<file path="src/rtl/piradip_cs_decode_driver_if.sv">
// Command channel between the SPI master and the '138 chip-select driver.
// The master offers select/release commands; the driver accepts them on
// cmd_valid & cmd_ready at a rising clock edge.
interface piradip_cs_decode_driver_if #(
  parameter int SEL_WIDTH = 3
);
  logic                 cmd_valid;
  logic                 cmd_ready;
  logic [SEL_WIDTH-1:0] cmd_sel;
  logic                 cmd_en;

  modport master (
    output cmd_valid,
    output cmd_sel,
    output cmd_en,
    input  cmd_ready
  );

  modport slave (
    input  cmd_valid,
    input  cmd_sel,
    input  cmd_en,
    output cmd_ready
  );
endinterface

</file>
<file path="src/rtl/piradip_cs_decode_driver.sv">
// Sequential driver for an external 3-to-8 '138 chip-select decoder.
// Keeps the address stable for SETUP_CYCLES before the enable rises, for
// HOLD_CYCLES after it falls, and enforces a deselect gap before the next
// enable. Enable pins are registered together so decoder outputs never glitch.
// Optional ACTIVE watchdog: define PIRADIP_CS_TIMEOUT_EN.
module piradip_cs_decode_driver #(
  parameter int SEL_WIDTH      = 3,
  parameter int SETUP_CYCLES   = 2,
  parameter int HOLD_CYCLES    = 2,
  parameter int GAP_CYCLES     = 1,
  parameter int TIMEOUT_CYCLES = 65535
) (
  input  logic                       aclk,
  input  logic                       aresetn,
  piradip_cs_decode_driver_if.slave  cmd,
  output logic [SEL_WIDTH-1:0]       dec_addr,
  output logic                       dec_g1,
  output logic                       dec_g2an,
  output logic                       cs_active,
  output logic                       busy,
  output logic                       timeout
);

  localparam int CMAX_SH = (SETUP_CYCLES > HOLD_CYCLES) ? SETUP_CYCLES : HOLD_CYCLES;
  localparam int CMAX    = (CMAX_SH > GAP_CYCLES) ? CMAX_SH : GAP_CYCLES;
  localparam int CW      = $clog2(CMAX + 1);

  typedef enum logic [2:0] {
    IDLE,
    SETUP,
    ACTIVE,
    HOLD,
    GAP
  } state_t;

  state_t               state;
  logic [CW-1:0]        cnt;
  logic                 pend_valid;
  logic [SEL_WIDTH-1:0] pend_sel;
  logic                 accept;

`ifdef PIRADIP_CS_TIMEOUT_EN
  localparam int TW = $clog2(TIMEOUT_CYCLES + 1);
  logic [TW-1:0] tcnt;
`else
  assign timeout = 1'b0;
`endif

  // Ready is decoded straight from the state register.
  always_comb begin
    cmd.cmd_ready = (state == IDLE) || (state == ACTIVE);
    accept        = cmd.cmd_valid && cmd.cmd_ready;
  end

  // Sequencer: address/enable timing, pending reselect and optional watchdog.
  // GAP counts down to zero inclusive, so it lasts GAP_CYCLES+1 cycles; with
  // GAP_CYCLES=0 the state is skipped and the exit happens at the end of HOLD.
  always_ff @(posedge aclk or negedge aresetn) begin
    if (!aresetn) begin
      state      <= IDLE;
      cnt        <= '0;
      pend_valid <= 1'b0;
      pend_sel   <= '0;
      dec_addr   <= '0;
      dec_g1     <= 1'b0;
      dec_g2an   <= 1'b1;
      cs_active  <= 1'b0;
      busy       <= 1'b0;
`ifdef PIRADIP_CS_TIMEOUT_EN
      tcnt       <= '0;
      timeout    <= 1'b0;
`endif
    end else begin
`ifdef PIRADIP_CS_TIMEOUT_EN
      timeout <= 1'b0;
`endif
      case (state)
        IDLE: begin
          if (accept && cmd.cmd_en) begin
            dec_addr <= cmd.cmd_sel;
            cnt      <= CW'(SETUP_CYCLES);
            busy     <= 1'b1;
            state    <= SETUP;
          end
        end

        SETUP: begin
          if (cnt == CW'(1)) begin
            dec_g1    <= 1'b1;
            dec_g2an  <= 1'b0;
            cs_active <= 1'b1;
            busy      <= 1'b0;
            state     <= ACTIVE;
`ifdef PIRADIP_CS_TIMEOUT_EN
            tcnt      <= '0;
`endif
          end else begin
            cnt <= cnt - CW'(1);
          end
        end

        ACTIVE: begin
          if (accept) begin
`ifdef PIRADIP_CS_TIMEOUT_EN
            tcnt <= '0;
`endif
            if (!cmd.cmd_en || (cmd.cmd_sel != dec_addr)) begin
              dec_g1     <= 1'b0;
              dec_g2an   <= 1'b1;
              cs_active  <= 1'b0;
              pend_valid <= cmd.cmd_en;
              pend_sel   <= cmd.cmd_sel;
              cnt        <= CW'(HOLD_CYCLES);
              busy       <= 1'b1;
              state      <= HOLD;
            end
          end
`ifdef PIRADIP_CS_TIMEOUT_EN
          else if (tcnt == TW'(TIMEOUT_CYCLES - 1)) begin
            dec_g1     <= 1'b0;
            dec_g2an   <= 1'b1;
            cs_active  <= 1'b0;
            pend_valid <= 1'b0;
            cnt        <= CW'(HOLD_CYCLES);
            busy       <= 1'b1;
            timeout    <= 1'b1;
            state      <= HOLD;
          end else begin
            tcnt <= tcnt + TW'(1);
          end
`endif
        end

        HOLD: begin
          if (cnt == CW'(1)) begin
            if (GAP_CYCLES == 0) begin
              if (pend_valid) begin
                dec_addr   <= pend_sel;
                pend_valid <= 1'b0;
                cnt        <= CW'(SETUP_CYCLES);
                state      <= SETUP;
              end else begin
                busy  <= 1'b0;
                state <= IDLE;
              end
            end else begin
              cnt   <= CW'(GAP_CYCLES);
              state <= GAP;
            end
          end else begin
            cnt <= cnt - CW'(1);
          end
        end

        GAP: begin
          if (cnt == '0) begin
            if (pend_valid) begin
              dec_addr   <= pend_sel;
              pend_valid <= 1'b0;
              cnt        <= CW'(SETUP_CYCLES);
              state      <= SETUP;
            end else begin
              busy  <= 1'b0;
              state <= IDLE;
            end
          end else begin
            cnt <= cnt - CW'(1);
          end
        end

        default: state <= IDLE;
      endcase
    end
  end

endmodule

</file>
<file path="src/flat_wrapper.sv">
// flat-port wrapper written by rule: the top's interface ports become plain ports
module piradip_cs_decode_driver_flat 
#(
  parameter int SEL_WIDTH      = 3,
  parameter int SETUP_CYCLES   = 2,
  parameter int HOLD_CYCLES    = 2,
  parameter int GAP_CYCLES     = 1,
  parameter int TIMEOUT_CYCLES = 65535
)
  (aclk, aresetn, dec_addr, dec_g1, dec_g2an, cs_active, busy, timeout, cmd_cmd_valid, cmd_cmd_sel, cmd_cmd_en, cmd_cmd_ready);
  piradip_cs_decode_driver_if #(.SEL_WIDTH(SEL_WIDTH)) cmd_i ();
  input  logic aclk;
  input  logic aresetn;
  output logic [SEL_WIDTH-1:0] dec_addr;
  output logic dec_g1;
  output logic dec_g2an;
  output logic cs_active;
  output logic busy;
  output logic timeout;
  input wire logic [$bits(cmd_i.cmd_valid)-1:0] cmd_cmd_valid;
  input wire logic [$bits(cmd_i.cmd_sel)-1:0] cmd_cmd_sel;
  input wire logic [$bits(cmd_i.cmd_en)-1:0] cmd_cmd_en;
  output wire logic [$bits(cmd_i.cmd_ready)-1:0] cmd_cmd_ready;
  assign cmd_i.cmd_valid = cmd_cmd_valid;
  assign cmd_i.cmd_sel = cmd_cmd_sel;
  assign cmd_i.cmd_en = cmd_cmd_en;
  assign cmd_cmd_ready = cmd_i.cmd_ready;
  piradip_cs_decode_driver #(.SEL_WIDTH(SEL_WIDTH), .SETUP_CYCLES(SETUP_CYCLES), .HOLD_CYCLES(HOLD_CYCLES), .GAP_CYCLES(GAP_CYCLES), .TIMEOUT_CYCLES(TIMEOUT_CYCLES)) u_core (.aclk(aclk), .aresetn(aresetn), .cmd(cmd_i), .dec_addr(dec_addr), .dec_g1(dec_g1), .dec_g2an(dec_g2an), .cs_active(cs_active), .busy(busy), .timeout(timeout));
endmodule
</file>
<file path="config.mk">
export PLATFORM = ihp-sg13g2
export DESIGN_NAME = piradip_cs_decode_driver_flat
export DESIGN_NICKNAME = d
export VERILOG_FILES = /design/src/rtl/piradip_cs_decode_driver_if.sv /design/src/rtl/piradip_cs_decode_driver.sv /design/src/flat_wrapper.sv
export SDC_FILE = /design/constraint.sdc
export NUM_CORES = 1
export LEC_CHECK = 0
export ABC_AREA = 1
export ABC_CLOCK_PERIOD_IN_PS = 1200
export BUFFER_PORTS_ARGS = -buffer_cell sg13g2_buf_4
export CAP_MARGIN = 40
export CORE_MARGIN = 24
export CORE_UTILIZATION = 25
export CTS_BUF_LIST = sg13g2_buf_16
export CTS_CLUSTER_SIZE = 7
export DETAILED_ROUTE_END_ITERATION = 8
export GPL_TIMING_DRIVEN = 0
export SKIP_LAST_GASP = 1
export SYNTH_ARGS = -nofsm -noshare
export SYNTH_HDL_FRONTEND = slang
export SYNTH_SLANG_ARGS = --single-unit
</file>
<file path="constraint.sdc">
create_clock -name aclk -period 1.2 [get_ports aclk]
set_input_delay 0.24 -clock aclk [delete_from_list [all_inputs] [get_ports aclk]]
set_output_delay 0.24 -clock aclk [all_outputs]
set_load 0.05 [all_outputs]
</file>
* Word level (Yosys, flattened, before mapping)
Cells that the tools add are included.
W data, S select, Z words.
** Operators by class
- $add $sub $neg :: 1
- Equal/unequal tests :: 16
- Multiplexer cells :: 36
- Reduce and logical (&&, ||, !) cells :: 19
** Operator list (count)
- $mux W3 :: 9
- $pmux W3 S5 :: 1
- $mux W2 :: 7
- $mux W1 :: 13
- $reduce_and A4 Y1 :: 3
- $reduce_and A6 Y1 :: 2
- $ne A2 B1 Y1 const B :: 5
- $pmux W2 S5 :: 1
- $ne A2 B2 Y1 const B :: 4
- $reduce_and A7 Y1 :: 1
- $eq A3 B2 Y1 const B :: 2
- $pmux W1 S2 :: 3
- $pmux W3 S2 :: 1
- $reduce_bool A2 Y1 :: 3
- $reduce_bool A5 Y1 :: 1
- $pmux W1 S4 :: 1
- $reduce_bool A4 Y1 :: 1
- $eq A3 B1 Y1 const B :: 1
- $eq A3 B3 Y1 const B :: 1
- $logic_not A3 Y1 :: 1
- $ne A3 B2 Y1 const B :: 1
- $ne A3 B3 Y1 :: 1
- $reduce_and A3 Y1 :: 1
- $eq A2 B1 Y1 const B :: 1
- 5 further kinds :: 7
** Storage, ports and cells
- Bits in registers :: 15
- Input bits :: 7
- Output and inout port bits :: 9
- Logic and storage cells :: 80

* Depth between registers and ports, before layout
Gate-level depths: netlist (run 1).
- Word-level depth :: 6
- Gate-level depth with buffers :: 9
- Mapped depth without buffers :: 9

* Worst setup path after synthesis (run 1)
OpenSTA, ideal clock, no wires.
- Path kind :: flip-flop to flip-flop
- From :: reg u_core.state[0]
- To :: reg u_core.busy
- Library setup time :: 0.121 ns
- Data arrival time :: 0.962 ns
- Data required time :: 1.079 ns
- Setup slack :: 0.117 ns
- Cell stages (with the launch flop) :: 7
- Buffers on the path :: 0
- Clock period less this slack :: 1.083 ns
- Cells stage by stage :: dfrbpq_1 -> nor2_1 -> nor2_1 -> nor2_2 -> nand3_1 -> nand2_1 -> nand2_1
** Between the ends
- Word-level cells in the longest chain between the ends :: 6
- Elaborated cells on any way between the ends :: 16
- Those cells by class :: eq/ne (9); mux (1); reduce/logical (6)
** RTL lines
- start: declaration :: RTL line piradip_cs_decode_driver.sv:36 : state_t state;
- start signal: assignment :: RTL line piradip_cs_decode_driver.sv:60 : state <= IDLE;
- start signal: assignment :: RTL line piradip_cs_decode_driver.sv:83 : state <= SETUP;
- start signal: assignment :: RTL line piradip_cs_decode_driver.sv:93 : state <= ACTIVE;
- $eq A3 B2 Y1 or $logic_not A3 Y1 (tied branches) :: RTL line piradip_cs_decode_driver.sv:51 : cmd.cmd_ready = (state == IDLE) || (state == ACTIVE);
- $logic_or A1 B1 Y1 (*) :: RTL line piradip_cs_decode_driver.sv:51
- named net cmd_cmd_ready :: RTL line flat_wrapper.sv:23 : output wire logic [$bits(cmd_i.cmd_ready)-1:0] cmd_cmd_ready;
- $logic_and A1 B1 Y1 (*) :: RTL line piradip_cs_decode_driver.sv:52 : accept = cmd.cmd_valid && cmd.cmd_ready;
- $logic_and A1 B1 Y1 :: RTL line piradip_cs_decode_driver.sv:79 : if (accept && cmd.cmd_en) begin
- $ne A2 B2 Y1 (no source line)
- $reduce_and A7 Y1 (no source line) (*)
- end signal: assignment :: RTL line piradip_cs_decode_driver.sv:68 : busy <= 1'b0;
- end signal: assignment :: RTL line piradip_cs_decode_driver.sv:82 : busy <= 1'b1;
- end signal: assignment :: RTL line piradip_cs_decode_driver.sv:92 : busy <= 1'b0;
- end: declaration :: RTL line piradip_cs_decode_driver.sv:20 : output logic busy,
The timed path passes the listed nets; every way through them passes the cells marked *.
A chain may end at the register's enable or synchronous reset.

* Final worst setup path (run 1)
- From :: reg u_core.state[0]
- To :: reg u_core.cnt[1]
** Between the ends
- Word-level cells in the longest chain between the ends :: 6
- Elaborated cells on any way between the ends :: 16
- Those cells by class :: eq/ne (9); mux (1); reduce/logical (6)
** RTL lines
- $eq A3 B2 Y1 or $logic_not A3 Y1 (tied branches) :: RTL line piradip_cs_decode_driver.sv:51, piradip_cs_decode_driver.sv:77
- $logic_or A1 B1 Y1 :: RTL line piradip_cs_decode_driver.sv:51
- $logic_and A1 B1 Y1 :: RTL line piradip_cs_decode_driver.sv:52
- $logic_and A1 B1 Y1 :: RTL line piradip_cs_decode_driver.sv:79
- $ne A2 B2 Y1 (no source line)
- $reduce_and A6 Y1 (no source line)
- end signal: assignment :: RTL line piradip_cs_decode_driver.sv:81 : cnt <= CW'(SETUP_CYCLES);
- end signal: assignment :: RTL line piradip_cs_decode_driver.sv:98 : cnt <= cnt - CW'(1);
- end signal: assignment :: RTL line piradip_cs_decode_driver.sv:113 : cnt <= CW'(HOLD_CYCLES);
- end: declaration :: RTL line piradip_cs_decode_driver.sv:37 : logic [CW-1:0] cnt;
Several ways; a longest one is shown, not always the timed one.

==> impl_metrics.csv, run 1 <==
group,metric,value,unit
routing,wl_metal2,1650,um
placement,hpwl,2730,um
pwr,vdd_drop_max,0.00943,V
timing,setup_tns,0,ns
floorplan,n_tap_cell,0,
synth,synth_area_leaders,"dfrbpq_1 (41%), nand2_1 (12%), o21ai_1 (5.6%)",
timing,tightest_slew,0.236,ns
timing,rsz0062_at_grt,"false",
routing,num_vias,884,
timing,fmax,0.900,GHz
worst_hold_path,holdPathStages,2,
synth,yosysMostFrequentCell,"nand2_1",
global_route,grt_pass1_vias,930,
worst_setup_path,worstSetupPathDepth,9,
timing,layout_setup_ws,0.0883,ns
pwr,netSwitchingFraction,34.4,%
placement,place_ws,0.0325,ns
routing,wirelength,3330,um
synth,netlist.area_leader.share,40.9,%
synth,netlist_area,1800,um^2
pwr,leakagePower,288,nW
run,drv_cap,0,
floorplan,chipHeight,133,um
clock_tree,cts_tree,"done",
routing,firstDrtPassIters,4,
worst_setup_path,reg2reg_slack,0.09,ns
timing,slew_headroom,90.6,%
routing,drt_iter0_drc,42,
global_route,grt.total_usage,2.94,%
cells_and_area,finalNonFillerCells,161,
cells_and_area,drive_above_1_share,28.6,%
clock_tree,cts-buffers-inserted,5,
timing,layout_worst_path_cycle_share,92.6,%
worst_setup_path,endpoint_kind,"flip-flop",
placement,port_buffers,14,
clock_tree,cts-root-buf,"buf_16",
routing,top_layer,"Metal4",
synth,synth-seq-cells,15,
worst_setup_path,critPathMaxFanout,8,
worst_hold_path,hold_path_end,"u_core.dec_g2an$_DFFE_PN1P_",
worst_setup_path,start_kind,"flip-flop",
synth,synth_seq_area_share,40.9,%
timing,fanout_violations,0,
worst_setup_path,critPathRequiredTime,1.20,ns
floorplan,die-area,17600,um^2
synth,yosys_warnings,1,
synth,synth_top_cell_by_area,"dfrbpq_1",
pwr,clkPwrFrac,24.7,%
synth,syn_nets,145,
floorplan,pin_count,16,
clock_tree,cts_hold_buffers,0,
worst_setup_path,cp_num_buf_inv,2,
floorplan,placementRows,21,
worst_setup_path,slowest_delay,0.23,ns
synth,synth_cell_type_count,22,
routing,metal3RoutedLength,1640,um
cells_and_area,antenna-diode-count,0,
cells_and_area,synthToLayoutAreaGrowth,25.7,%
timing,maxSlewViolCount,0,
floorplan,initial_core_util,26.8,%
placement,dpl.cell_count,155,
routing,routedWlPerCell,20.7,um
worst_setup_path,slowest_stage,"dfrbpq_1",
pwr,switching_power,0.00110,W
worst_hold_path,hold_path.class,"reg -> reg",
routing,drc,0,
worst_setup_path,crit_chain,"nor2_2 -> nand2_2 -> buf_4 -> buf_2 -> nor3_2 -> nor3_2 -> nand2_2 -> nand2_1 -> o21ai_1",
clock_tree,cts_htree_levels,2,
floorplan,die_w,133,um
synth,synth_common_cells,"nand2_1 (29), inv_1 (18), dfrbpq_1 (15), nor2_1 (12), o21ai_1 (11)",
global_route,antenna_found_initial,0,
synth,synth_top_flop_cell,"dfrbpq_1",
clock_tree,clk_path_buf_depth,2,
timing,setup-violations-final,0,
pwr,power.internal,0.00210,W
timing,report.final.hold_viol_count,0,
worst_setup_path,crit_type,"reg -> reg",
timing,finClkSkew,0.000668,ns
global_route,grt_pass1_wl,5560,um
worst_setup_path,worstRegToRegCells,9,
synth,syn_inst,138,
routing,viasPerCell,5.49,
synth,synth_area_per_cell,13.0,um^2
clock_tree,cts.clk_slew.worst_paths,0.02,ns
pwr,power_density,1410,nW/um^2
worst_hold_path,worstHoldStart,"u_core.dec_g2an$_DFFE_PN1P_",
routing,metal4_length,47,um
worst_setup_path,path_delay_family,"simple AND/OR/NAND/NOR gates",
worst_setup_path,worstPathArrival,1.12,ns
clock_tree,worstSkewPairLatency,0.13,ns
worst_setup_path,r2r_start,"u_core.state[0]$_DFFE_PN0P_",
worst_setup_path,r2r-end,"u_core.cnt[1]$_DFFE_PN0P_",
clock_tree,cts.sinks,15,
global_route,grt_start_max_net_pins,9,
status,status,"finished, final reports clean",
routing,detail-route-antenna-nets,0,
pwr,pwr-share-seq,36.6,%
global_route,overflow,0,
cells_and_area,nets,169,
floorplan,core_area,6710,um^2
cells_and_area,fin_util,33.7,%
placement,gp_congestion,0.469,
timing,min_period,1.11,ns
pwr,power_frac_comb,38.7,%
-- layer usage --
metal   track usage [%]  vias up
Metal4                0        0
Metal1                -      490
Metal2             6.50      384
Metal5                0        -
Metal3             5.38       10
-- layout by cell type (no fill, tap or decap), drive strengths merged --
cell type  count
a21o           1
a21oi          9
and3           1
buf           26
dfrbpq        15
inv           24
nand2         34
nand2b         1
nand3          9
nand4          1
nor2          19
nor3           6
o21ai         11
tielo          1
xnor2          2
xor2           1
-- final cells by class --
| type | instances | area (um^2) |
|---|---|---|
| fillers | 467 | 4450 |
| multi-input cells | 95 | 878 |
| flip-flops and latches | 15 | 737 |
| clock buffers | 5 | 227 |
| repair buffers | 17 | 227 |
| inverters | 23 | 138 |
| plain buffers | 4 | 38.1 |
| tie cells | 1 | 7.26 |
| clock inverters | 1 | 5.44 |
-- tightest hold or removal path: stages, from the launching register on --
cell and delay, ns:
dfrbpq_1 0.17, nand2_1 0.04, nand2_1 0.04
-- power groups by stage --
stage                     sequential, W  clock (W)  combinational [W]
after detailed placement        0.00117          0            0.00124
after global placement          0.00117          0            0.00122
after floorplan                 0.00127          0           0.000776
after CTS                       0.00117   0.000799            0.00125
final                           0.00117   0.000790            0.00123
after global routing            0.00120   0.000823            0.00138
-- metrics by stage --
| step | hold slack, ns | instance area (um^2) | power (W) |
|---|---|---|---|
| global placement | 0.276 | 2000 | 0.00239 |
| floorplan | 0.266 | 1800 | 0.00205 |
| finish | 0.288 | 2260 | 0.00319 |
| detailed placement | 0.289 | 2020 | 0.00242 |
| CTS | 0.289 | 2250 | 0.00322 |
| global route | 0.303 | 2260 | 0.00340 |
-- flip-flops by register name, summed over array words and instances (netlist names) --
register and cells:
u_core.busy 1, u_core.dec_addr 3, u_core.dec_g2an 1, u_core.state 3, u_core.dec_g1 1, u_core.pend_sel 3
u_core.pend_valid 1, u_core.cnt 2
-- kinds of logic (layout without fill, tap and decap cells) --
kind of cell	after synthesis	count (layout)	synth area share [%]
buf+inv	27	50	9.80
flops	15	15	40.9
xor+xnor	3	3	2.42
simple gates	71	71	35.7
other cells	1	1	0.404
compound gates	21	21	10.8
-- worst max path at each step --
stage	startpoint	end	slack (ns)
after global routing	u_core.state[0]$_DFFE_PN0P_	u_core.cnt[1]$_DFFE_PN0P_	0.01
after floorplan	u_core.state[0]$_DFFE_PN0P_	u_core.busy$_DFFE_PN0P_	0.12
after CTS	u_core.state[1]$_DFFE_PN0P_	u_core.cnt[1]$_DFFE_PN0P_	0.02
final	u_core.state[0]$_DFFE_PN0P_	u_core.cnt[1]$_DFFE_PN0P_	0.09
after global placement	u_core.state[1]$_DFFE_PN0P_	u_core.dec_g1$_DFFE_PN0P_	0.19
after detailed placement	u_core.state[1]$_DFFE_PN0P_	u_core.cnt[1]$_DFFE_PN0P_	0.03
-- timing repair --
action	in CTS	in global routing
endpoints found under the setup margin	0	3
setup buffers	0	0
gates resized for setup	0	2
Power figures use the tool's default switching activity.
==> inputs of run 2 (changes only) <==
--- a/config.mk
+++ b/config.mk
@@ -9,13 +9,16 @@
 export ABC_CLOCK_PERIOD_IN_PS = 1200
 export BUFFER_PORTS_ARGS = -buffer_cell sg13g2_buf_4
 export CAP_MARGIN = 40
+export CORE_ASPECT_RATIO = 1.75
 export CORE_MARGIN = 24
 export CORE_UTILIZATION = 25
 export CTS_BUF_LIST = sg13g2_buf_16
 export CTS_CLUSTER_SIZE = 7
 export DETAILED_ROUTE_END_ITERATION = 8
 export GPL_TIMING_DRIVEN = 0
+export PLACE_DENSITY_LB_ADDON = 0.05
 export SKIP_LAST_GASP = 1
+export SLEW_MARGIN = 20
 export SYNTH_ARGS = -nofsm -noshare
 export SYNTH_HDL_FRONTEND = slang
 export SYNTH_SLANG_ARGS = --single-unit
==> impl_metrics.csv, run 2 (synthesis results as in run 1) <==
group,metric,value,unit
routing,drt_iter0_drc,73,
status,status,"finished, final reports clean",
clock_tree,cts-buffers-inserted,5,
worst_setup_path,endpoint_kind,"flip-flop",
clock_tree,clk_path_buf_depth,2,
timing,setup_tns,0,ns
pwr,power_density,1420,nW/um^2
floorplan,die_w,112,um
placement,port_buffers,14,
routing,routedWlPerCell,24.5,um
cells_and_area,mostFrequentLayoutCells,"nand2_1 (29), inv_1 (19), buf_4 (16), dfrbpq_1 (13), nor2_1 (12)",
routing,viasPerCell,5.71,
timing,layout_worst_path_cycle_share,89.0,%
floorplan,chipHeight,160,um
global_route,overflow,0,
placement,gp_congestion,0.483,
pwr,finalPower,0.00324,W
cells_and_area,finalNonFillerCells,162,
worst_setup_path,critPathRequiredTime,1.22,ns
timing,report.final.hold_viol_count,0,
timing,fanout_violations,0,
floorplan,initial_core_util,25.7,%
placement,hpwl,3240,um
cells_and_area,synthToLayoutAreaGrowth,26.5,%
floorplan,die-area,17900,um^2
floorplan,core_area,7000,um^2
global_route,grt_start_max_net_pins,9,
cells_and_area,fillCellCount,470,
cells_and_area,layout_commonest_cell,"nand2_1",
floorplan,pin_count,16,
worst_hold_path,hold_path.class,"reg -> reg",
global_route,grt.total_usage,3.43,%
routing,drc,0,
routing,detail-route-antenna-nets,0,
floorplan,placementRows,29,
timing,maxSlewViolCount,0,
pwr,vdd_drop_max,0.00810,V
cells_and_area,nets,170,
run,drv_cap,0,
clock_tree,cts.sinks,15,
timing,tightest_slew,0.288,ns
timing,slew_headroom,88.5,%
clock_tree,cts_tree,"done",
worst_setup_path,start_kind,"flip-flop",
clock_tree,cts_hold_buffers,0,
timing,rsz0062_at_grt,"false",
timing,setup-violations-final,0,
routing,num_vias,925,
worst_setup_path,worstRegToRegCells,7,
cells_and_area,reg_top3,"u_core.dec_addr x3, u_core.pend_sel x3, u_core.state x3",
cells_and_area,antenna-diode-count,0,
placement,dpl.cell_count,155,
clock_tree,cts-root-buf,"buf_16",
pwr,leakagePower,309,nW
global_route,grt_pass1_vias,931,
cells_and_area,drive_above_1_share,29.0,%
worst_setup_path,critPathMaxFanout,6,
timing,fmax,0.936,GHz
routing,wirelength,3970,um
routing,firstDrtPassIters,4,
timing,finClkSkew,0.00107,ns
timing,min_period,1.07,ns
worst_setup_path,worstPathArrival,1.08,ns
worst_setup_path,crit_type,"reg -> reg",
floorplan,n_tap_cell,0,
global_route,grt_pass1_wl,6210,um
clock_tree,cts_htree_levels,2,
global_route,antenna_found_initial,0,
clock_tree,worstSkewPairLatency,0.13,ns
clock_tree,cts.clk_slew.worst_paths,0.02,ns
worst_hold_path,holdPathStages,2,
-- run 2: path summary, 6_finish.rpt --
kind / startpoint / to / slack [ns]
worst min register to register: u_core.dec_g2an$_DFFE_PN1P_ / u_core.dec_g2an$_DFFE_PN1P_ / 0.28
worst min-delay path: u_core.dec_g2an$_DFFE_PN1P_ / u_core.dec_g2an$_DFFE_PN1P_ / 0.28
min in group asynchronous: aresetn / u_core.dec_addr[0]$_DFFE_PN0P_ / 0.53
worst max register to register: u_core.state[2]$_DFFE_PN0P_ / u_core.state[0]$_DFFE_PN0P_ / 0.13
worst max-delay path: u_core.state[2]$_DFFE_PN0P_ / u_core.state[0]$_DFFE_PN0P_ / 0.13
max in group asynchronous: aresetn / u_core.cnt[0]$_DFFE_PN0P_ / 0.58
-- run 2: layout make-up --
type | count | area (um^2) | area share, %
plain buffers | 4 | 38.1 | 1.68
inverters | 23 | 138 | 6.07
tie cells | 1 | 7.26 | 0.319
clock buffers | 5 | 227 | 9.98
multi-input cells | 95 | 878 | 38.7
clock inverters | 1 | 5.44 | 0.240
repair buffers | 18 | 240 | 10.5
flip-flops and latches | 15 | 738 | 32.5
-- run 2: timing repair --
item | 4_1_cts | 5_1_grt
pin swaps | 0 | 2
setup buffers | 0 | 1
setup endpoints to repair | 5 | 5
gates resized for setup | 1 | 3
-- run 2: stage by stage --
stage / hold slack, ns / setup WS [ns] / util [%] / area (um^2)
CTS: 0.287 / 0.0375 / 32.2 / 2260
global placement: 0.279 / 0.126 / 28.6 / 2000
finish: 0.284 / 0.131 / 32.5 / 2270
global route: 0.298 / 0.0298 / 32.5 / 2270
detailed placement: 0.281 / -0.0400 / 28.9 / 2020
floorplan: 0.266 / 0.117 / - / 1800
-- run 2: layer usage --
layer   wire [um]  share of wire, %  vias up  global-route usage, %
Metal1          -                 -      493                      -
Metal3       1500                38       19                   4.65
Metal2       2360                59      413                   9.60
Metal4        108               2.7        0                      0
Metal5          0                 0        -                      0
-- run 2: report_power, final --
group	total [W]	internal [W]	switching, W
Combinational	0.00126	0.000468	0.000792
Clock	0.000797	0.000607	0.000189
Sequential	0.00118	0.00103	0.000147
Total	0.00324	0.00211	0.00113
-- run 2: worst max-delay path: stages, from the launching register on --
cell and delay [ns]:
dfrbpq_1 0.27, inv_1 0.11, nand3_1 0.07, nor2_1 0.04, a21oi_1 0.15, nand4_1 0.20, nand2_1 0.06, nand2_1 0.05
==> inputs of run 3 (changes only) <==
--- a/config.mk
+++ b/config.mk
@@ -17,6 +17,7 @@
 export DETAILED_ROUTE_END_ITERATION = 8
 export GPL_TIMING_DRIVEN = 0
 export PLACE_DENSITY_LB_ADDON = 0.05
+export REMOVE_ABC_BUFFERS = 1
 export SKIP_LAST_GASP = 1
 export SLEW_MARGIN = 20
 export SYNTH_ARGS = -nofsm -noshare
==> impl_metrics.csv, run 3 (synthesis results as in run 1) <==
group,metric,value,unit
clock_tree,clk_path_buf_depth,2,
run,drv_cap,0,
clock_tree,cts.sinks,15,
cells_and_area,synthToLayoutAreaGrowth,24.8,%
floorplan,die_w,112,um
floorplan,die-area,17900,um^2
worst_setup_path,slowest_stage,"dfrbpq_2",
floorplan,n_tap_cell,0,
placement,gp_congestion,0.467,
global_route,grt_start_max_net_pins,9,
routing,drc,0,
routing,wirelength,3790,um
timing,report.final.hold_viol_count,0,
clock_tree,worstSkewPairLatency,0.13,ns
floorplan,core_area,7000,um^2
placement,dpl.cell_count,152,
timing,tightest_slew,0.262,ns
routing,routedWlPerCell,23.9,um
pwr,power.internal,0.00210,W
pwr,clkPwrFrac,24.9,%
floorplan,initial_core_util,25.7,%
worst_hold_path,hold_path.class,"reg -> reg",
clock_tree,cts-buffers-inserted,5,
cells_and_area,finalNonFillerCells,159,
cells_and_area,reg_top3,"u_core.dec_addr x3, u_core.pend_sel x3, u_core.state x3",
global_route,overflow,0,
worst_setup_path,critPathMaxFanout,8,
floorplan,pin_count,16,
cells_and_area,layout_commonest_cell,"nand2_1",
global_route,grt.total_usage,3.23,%
worst_setup_path,endpoint_kind,"flip-flop",
pwr,power_frac_comb,38.8,%
timing,maxSlewViolCount,0,
pwr,finalPower,0.00323,W
timing,finClkSkew,0.000789,ns
routing,num_vias,898,
cells_and_area,mostFrequentLayoutCells,"nand2_1 (29), inv_1 (19), buf_4 (15), dfrbpq_1 (13), nor2_1 (12)",
worst_setup_path,crit_type,"reg -> reg",
worst_setup_path,slowest_delay,0.22,ns
worst_setup_path,start_kind,"flip-flop",
placement,port_buffers,14,
cells_and_area,drive_above_1_share,28.9,%
floorplan,placementRows,29,
floorplan,chipHeight,160,um
pwr,power_density,1440,nW/um^2
cells_and_area,fin_util,32.0,%
pwr,pwr-share-seq,36.3,%
timing,slew_headroom,89.6,%
cells_and_area,antenna-diode-count,0,
worst_hold_path,holdPathStages,2,
placement,post_dp_cell_area,1990,um^2
clock_tree,cts-root-buf,"buf_16",
global_route,antenna_found_initial,0,
routing,drt_iter0_drc,45,
worst_setup_path,worstRegToRegCells,9,
timing,layout_worst_path_cycle_share,91.5,%
timing,timing.hold.ws,0.286,ns
routing,wl_metal2,2270,um
global_route,grt_pass1_vias,970,
worst_setup_path,worstPathArrival,1.11,ns
status,status,"finished, final reports clean",
placement,hpwl,3050,um
routing,viasPerCell,5.65,
worst_setup_path,crit_chain,"nor2_2 -> nand2_2 -> buf_2 -> nor2_2 -> inv_2 -> nand2_2 -> nor3_2 -> nand3_1 -> nand2_1",
clock_tree,cts_tree,"done",
timing,fmax,0.911,GHz
timing,setup-violations-final,0,
pwr,netSwitchingFraction,35.1,%
timing,rsz0062_at_grt,"true",
pwr,leakagePower,309,nW
routing,metal3RoutedLength,1490,um
clock_tree,cts_htree_levels,2,
global_route,grt_pass1_wl,6080,um
worst_setup_path,critPathRequiredTime,1.21,ns
clock_tree,cts.clk_slew.worst_paths,0.02,ns
cells_and_area,design_area,2240,um^2
pwr,switching_power,0.00113,W
pwr,vdd_drop_max,0.0131,V
cells_and_area,nets,167,
timing,min_period,1.10,ns
timing,fanout_violations,0,
routing,firstDrtPassIters,4,
routing,top_layer,"Metal4",
routing,metal4_length,41,um
routing,detail-route-antenna-nets,0,
## run 3: changes by cell type in the layout (fill, tap and decap cells not counted), sizes merged
cell | previous run | this run
buf | 27 | 24
## run 3: power groups by stage
stage / sequential, W / combinational [W] / clock, W
2_1_floorplan: 0.00130 / 0.000732 / 0
3_3_place_gp: 0.00117 / 0.00125 / 0
3_5_place_dp: 0.00117 / 0.00125 / 0
4_1_cts: 0.00117 / 0.00126 / 0.000815
5_1_grt: 0.00120 / 0.00139 / 0.000841
6_report: 0.00117 / 0.00125 / 0.000804
## run 3: worst max-delay path: cells and delay by family (launching register included)
kind | cells | cell delay (ns)
simple gates | 7 | 0.57
flops | 1 | 0.22
buf+inv | 2 | 0.19
## run 3: layer usage
layer,up-vias,track usage [%]
Metal1,489,-
Metal4,0,0
Metal2,399,8.69
Metal3,10,4.67
Metal5,-,0
## run 3: area by class of cell
| cell class | instances | area, um^2 |
|---|---|---|
| Clock buffer | 5 | 227 |
| Inverter | 23 | 138 |
| Fill cell | 482 | 4760 |
| Multi-Input combinational cell | 95 | 878 |
| Clock inverter | 1 | 5.44 |
| Sequential cell | 15 | 738 |
| Timing Repair Buffer | 19 | 249 |
| Tie cell | 1 | 7.26 |
## run 3: final timing paths
check / slack (ns) / startpoint / to
max: 0.10 / u_core.state[1]$_DFFE_PN0P_ / u_core.state[0]$_DFFE_PN0P_
min: 0.29 / u_core.dec_g2an$_DFFE_PN1P_ / u_core.dec_g2an$_DFFE_PN1P_
max reg2reg: 0.10 / u_core.state[1]$_DFFE_PN0P_ / u_core.state[0]$_DFFE_PN0P_
min reg2reg: 0.29 / u_core.dec_g2an$_DFFE_PN1P_ / u_core.dec_g2an$_DFFE_PN1P_
max in group asynchronous: 0.32 / aresetn / u_core.state[0]$_DFFE_PN0P_
min in group asynchronous: 0.57 / aresetn / u_core.pend_sel[0]$_DFFE_PN0P_
## run 3: per-stage QoR
step                      setup TNS (ns)  worst slack, ns
after floorplan                        0           0.0927
after global placement           -0.0960          -0.0562
after detailed placement          -0.171          -0.0522
after CTS                              0           0.0379
after global routing             -0.0186          -0.0186
final                                  0            0.102
## run 3: repair_timing
item / 4_1_cts / 5_1_grt
pin swaps: 0 / 1
hold buffers: 0 / 0
gates resized for setup: 1 / 2
setup buffers: 0 / 1
setup endpoints to repair: 6 / 11
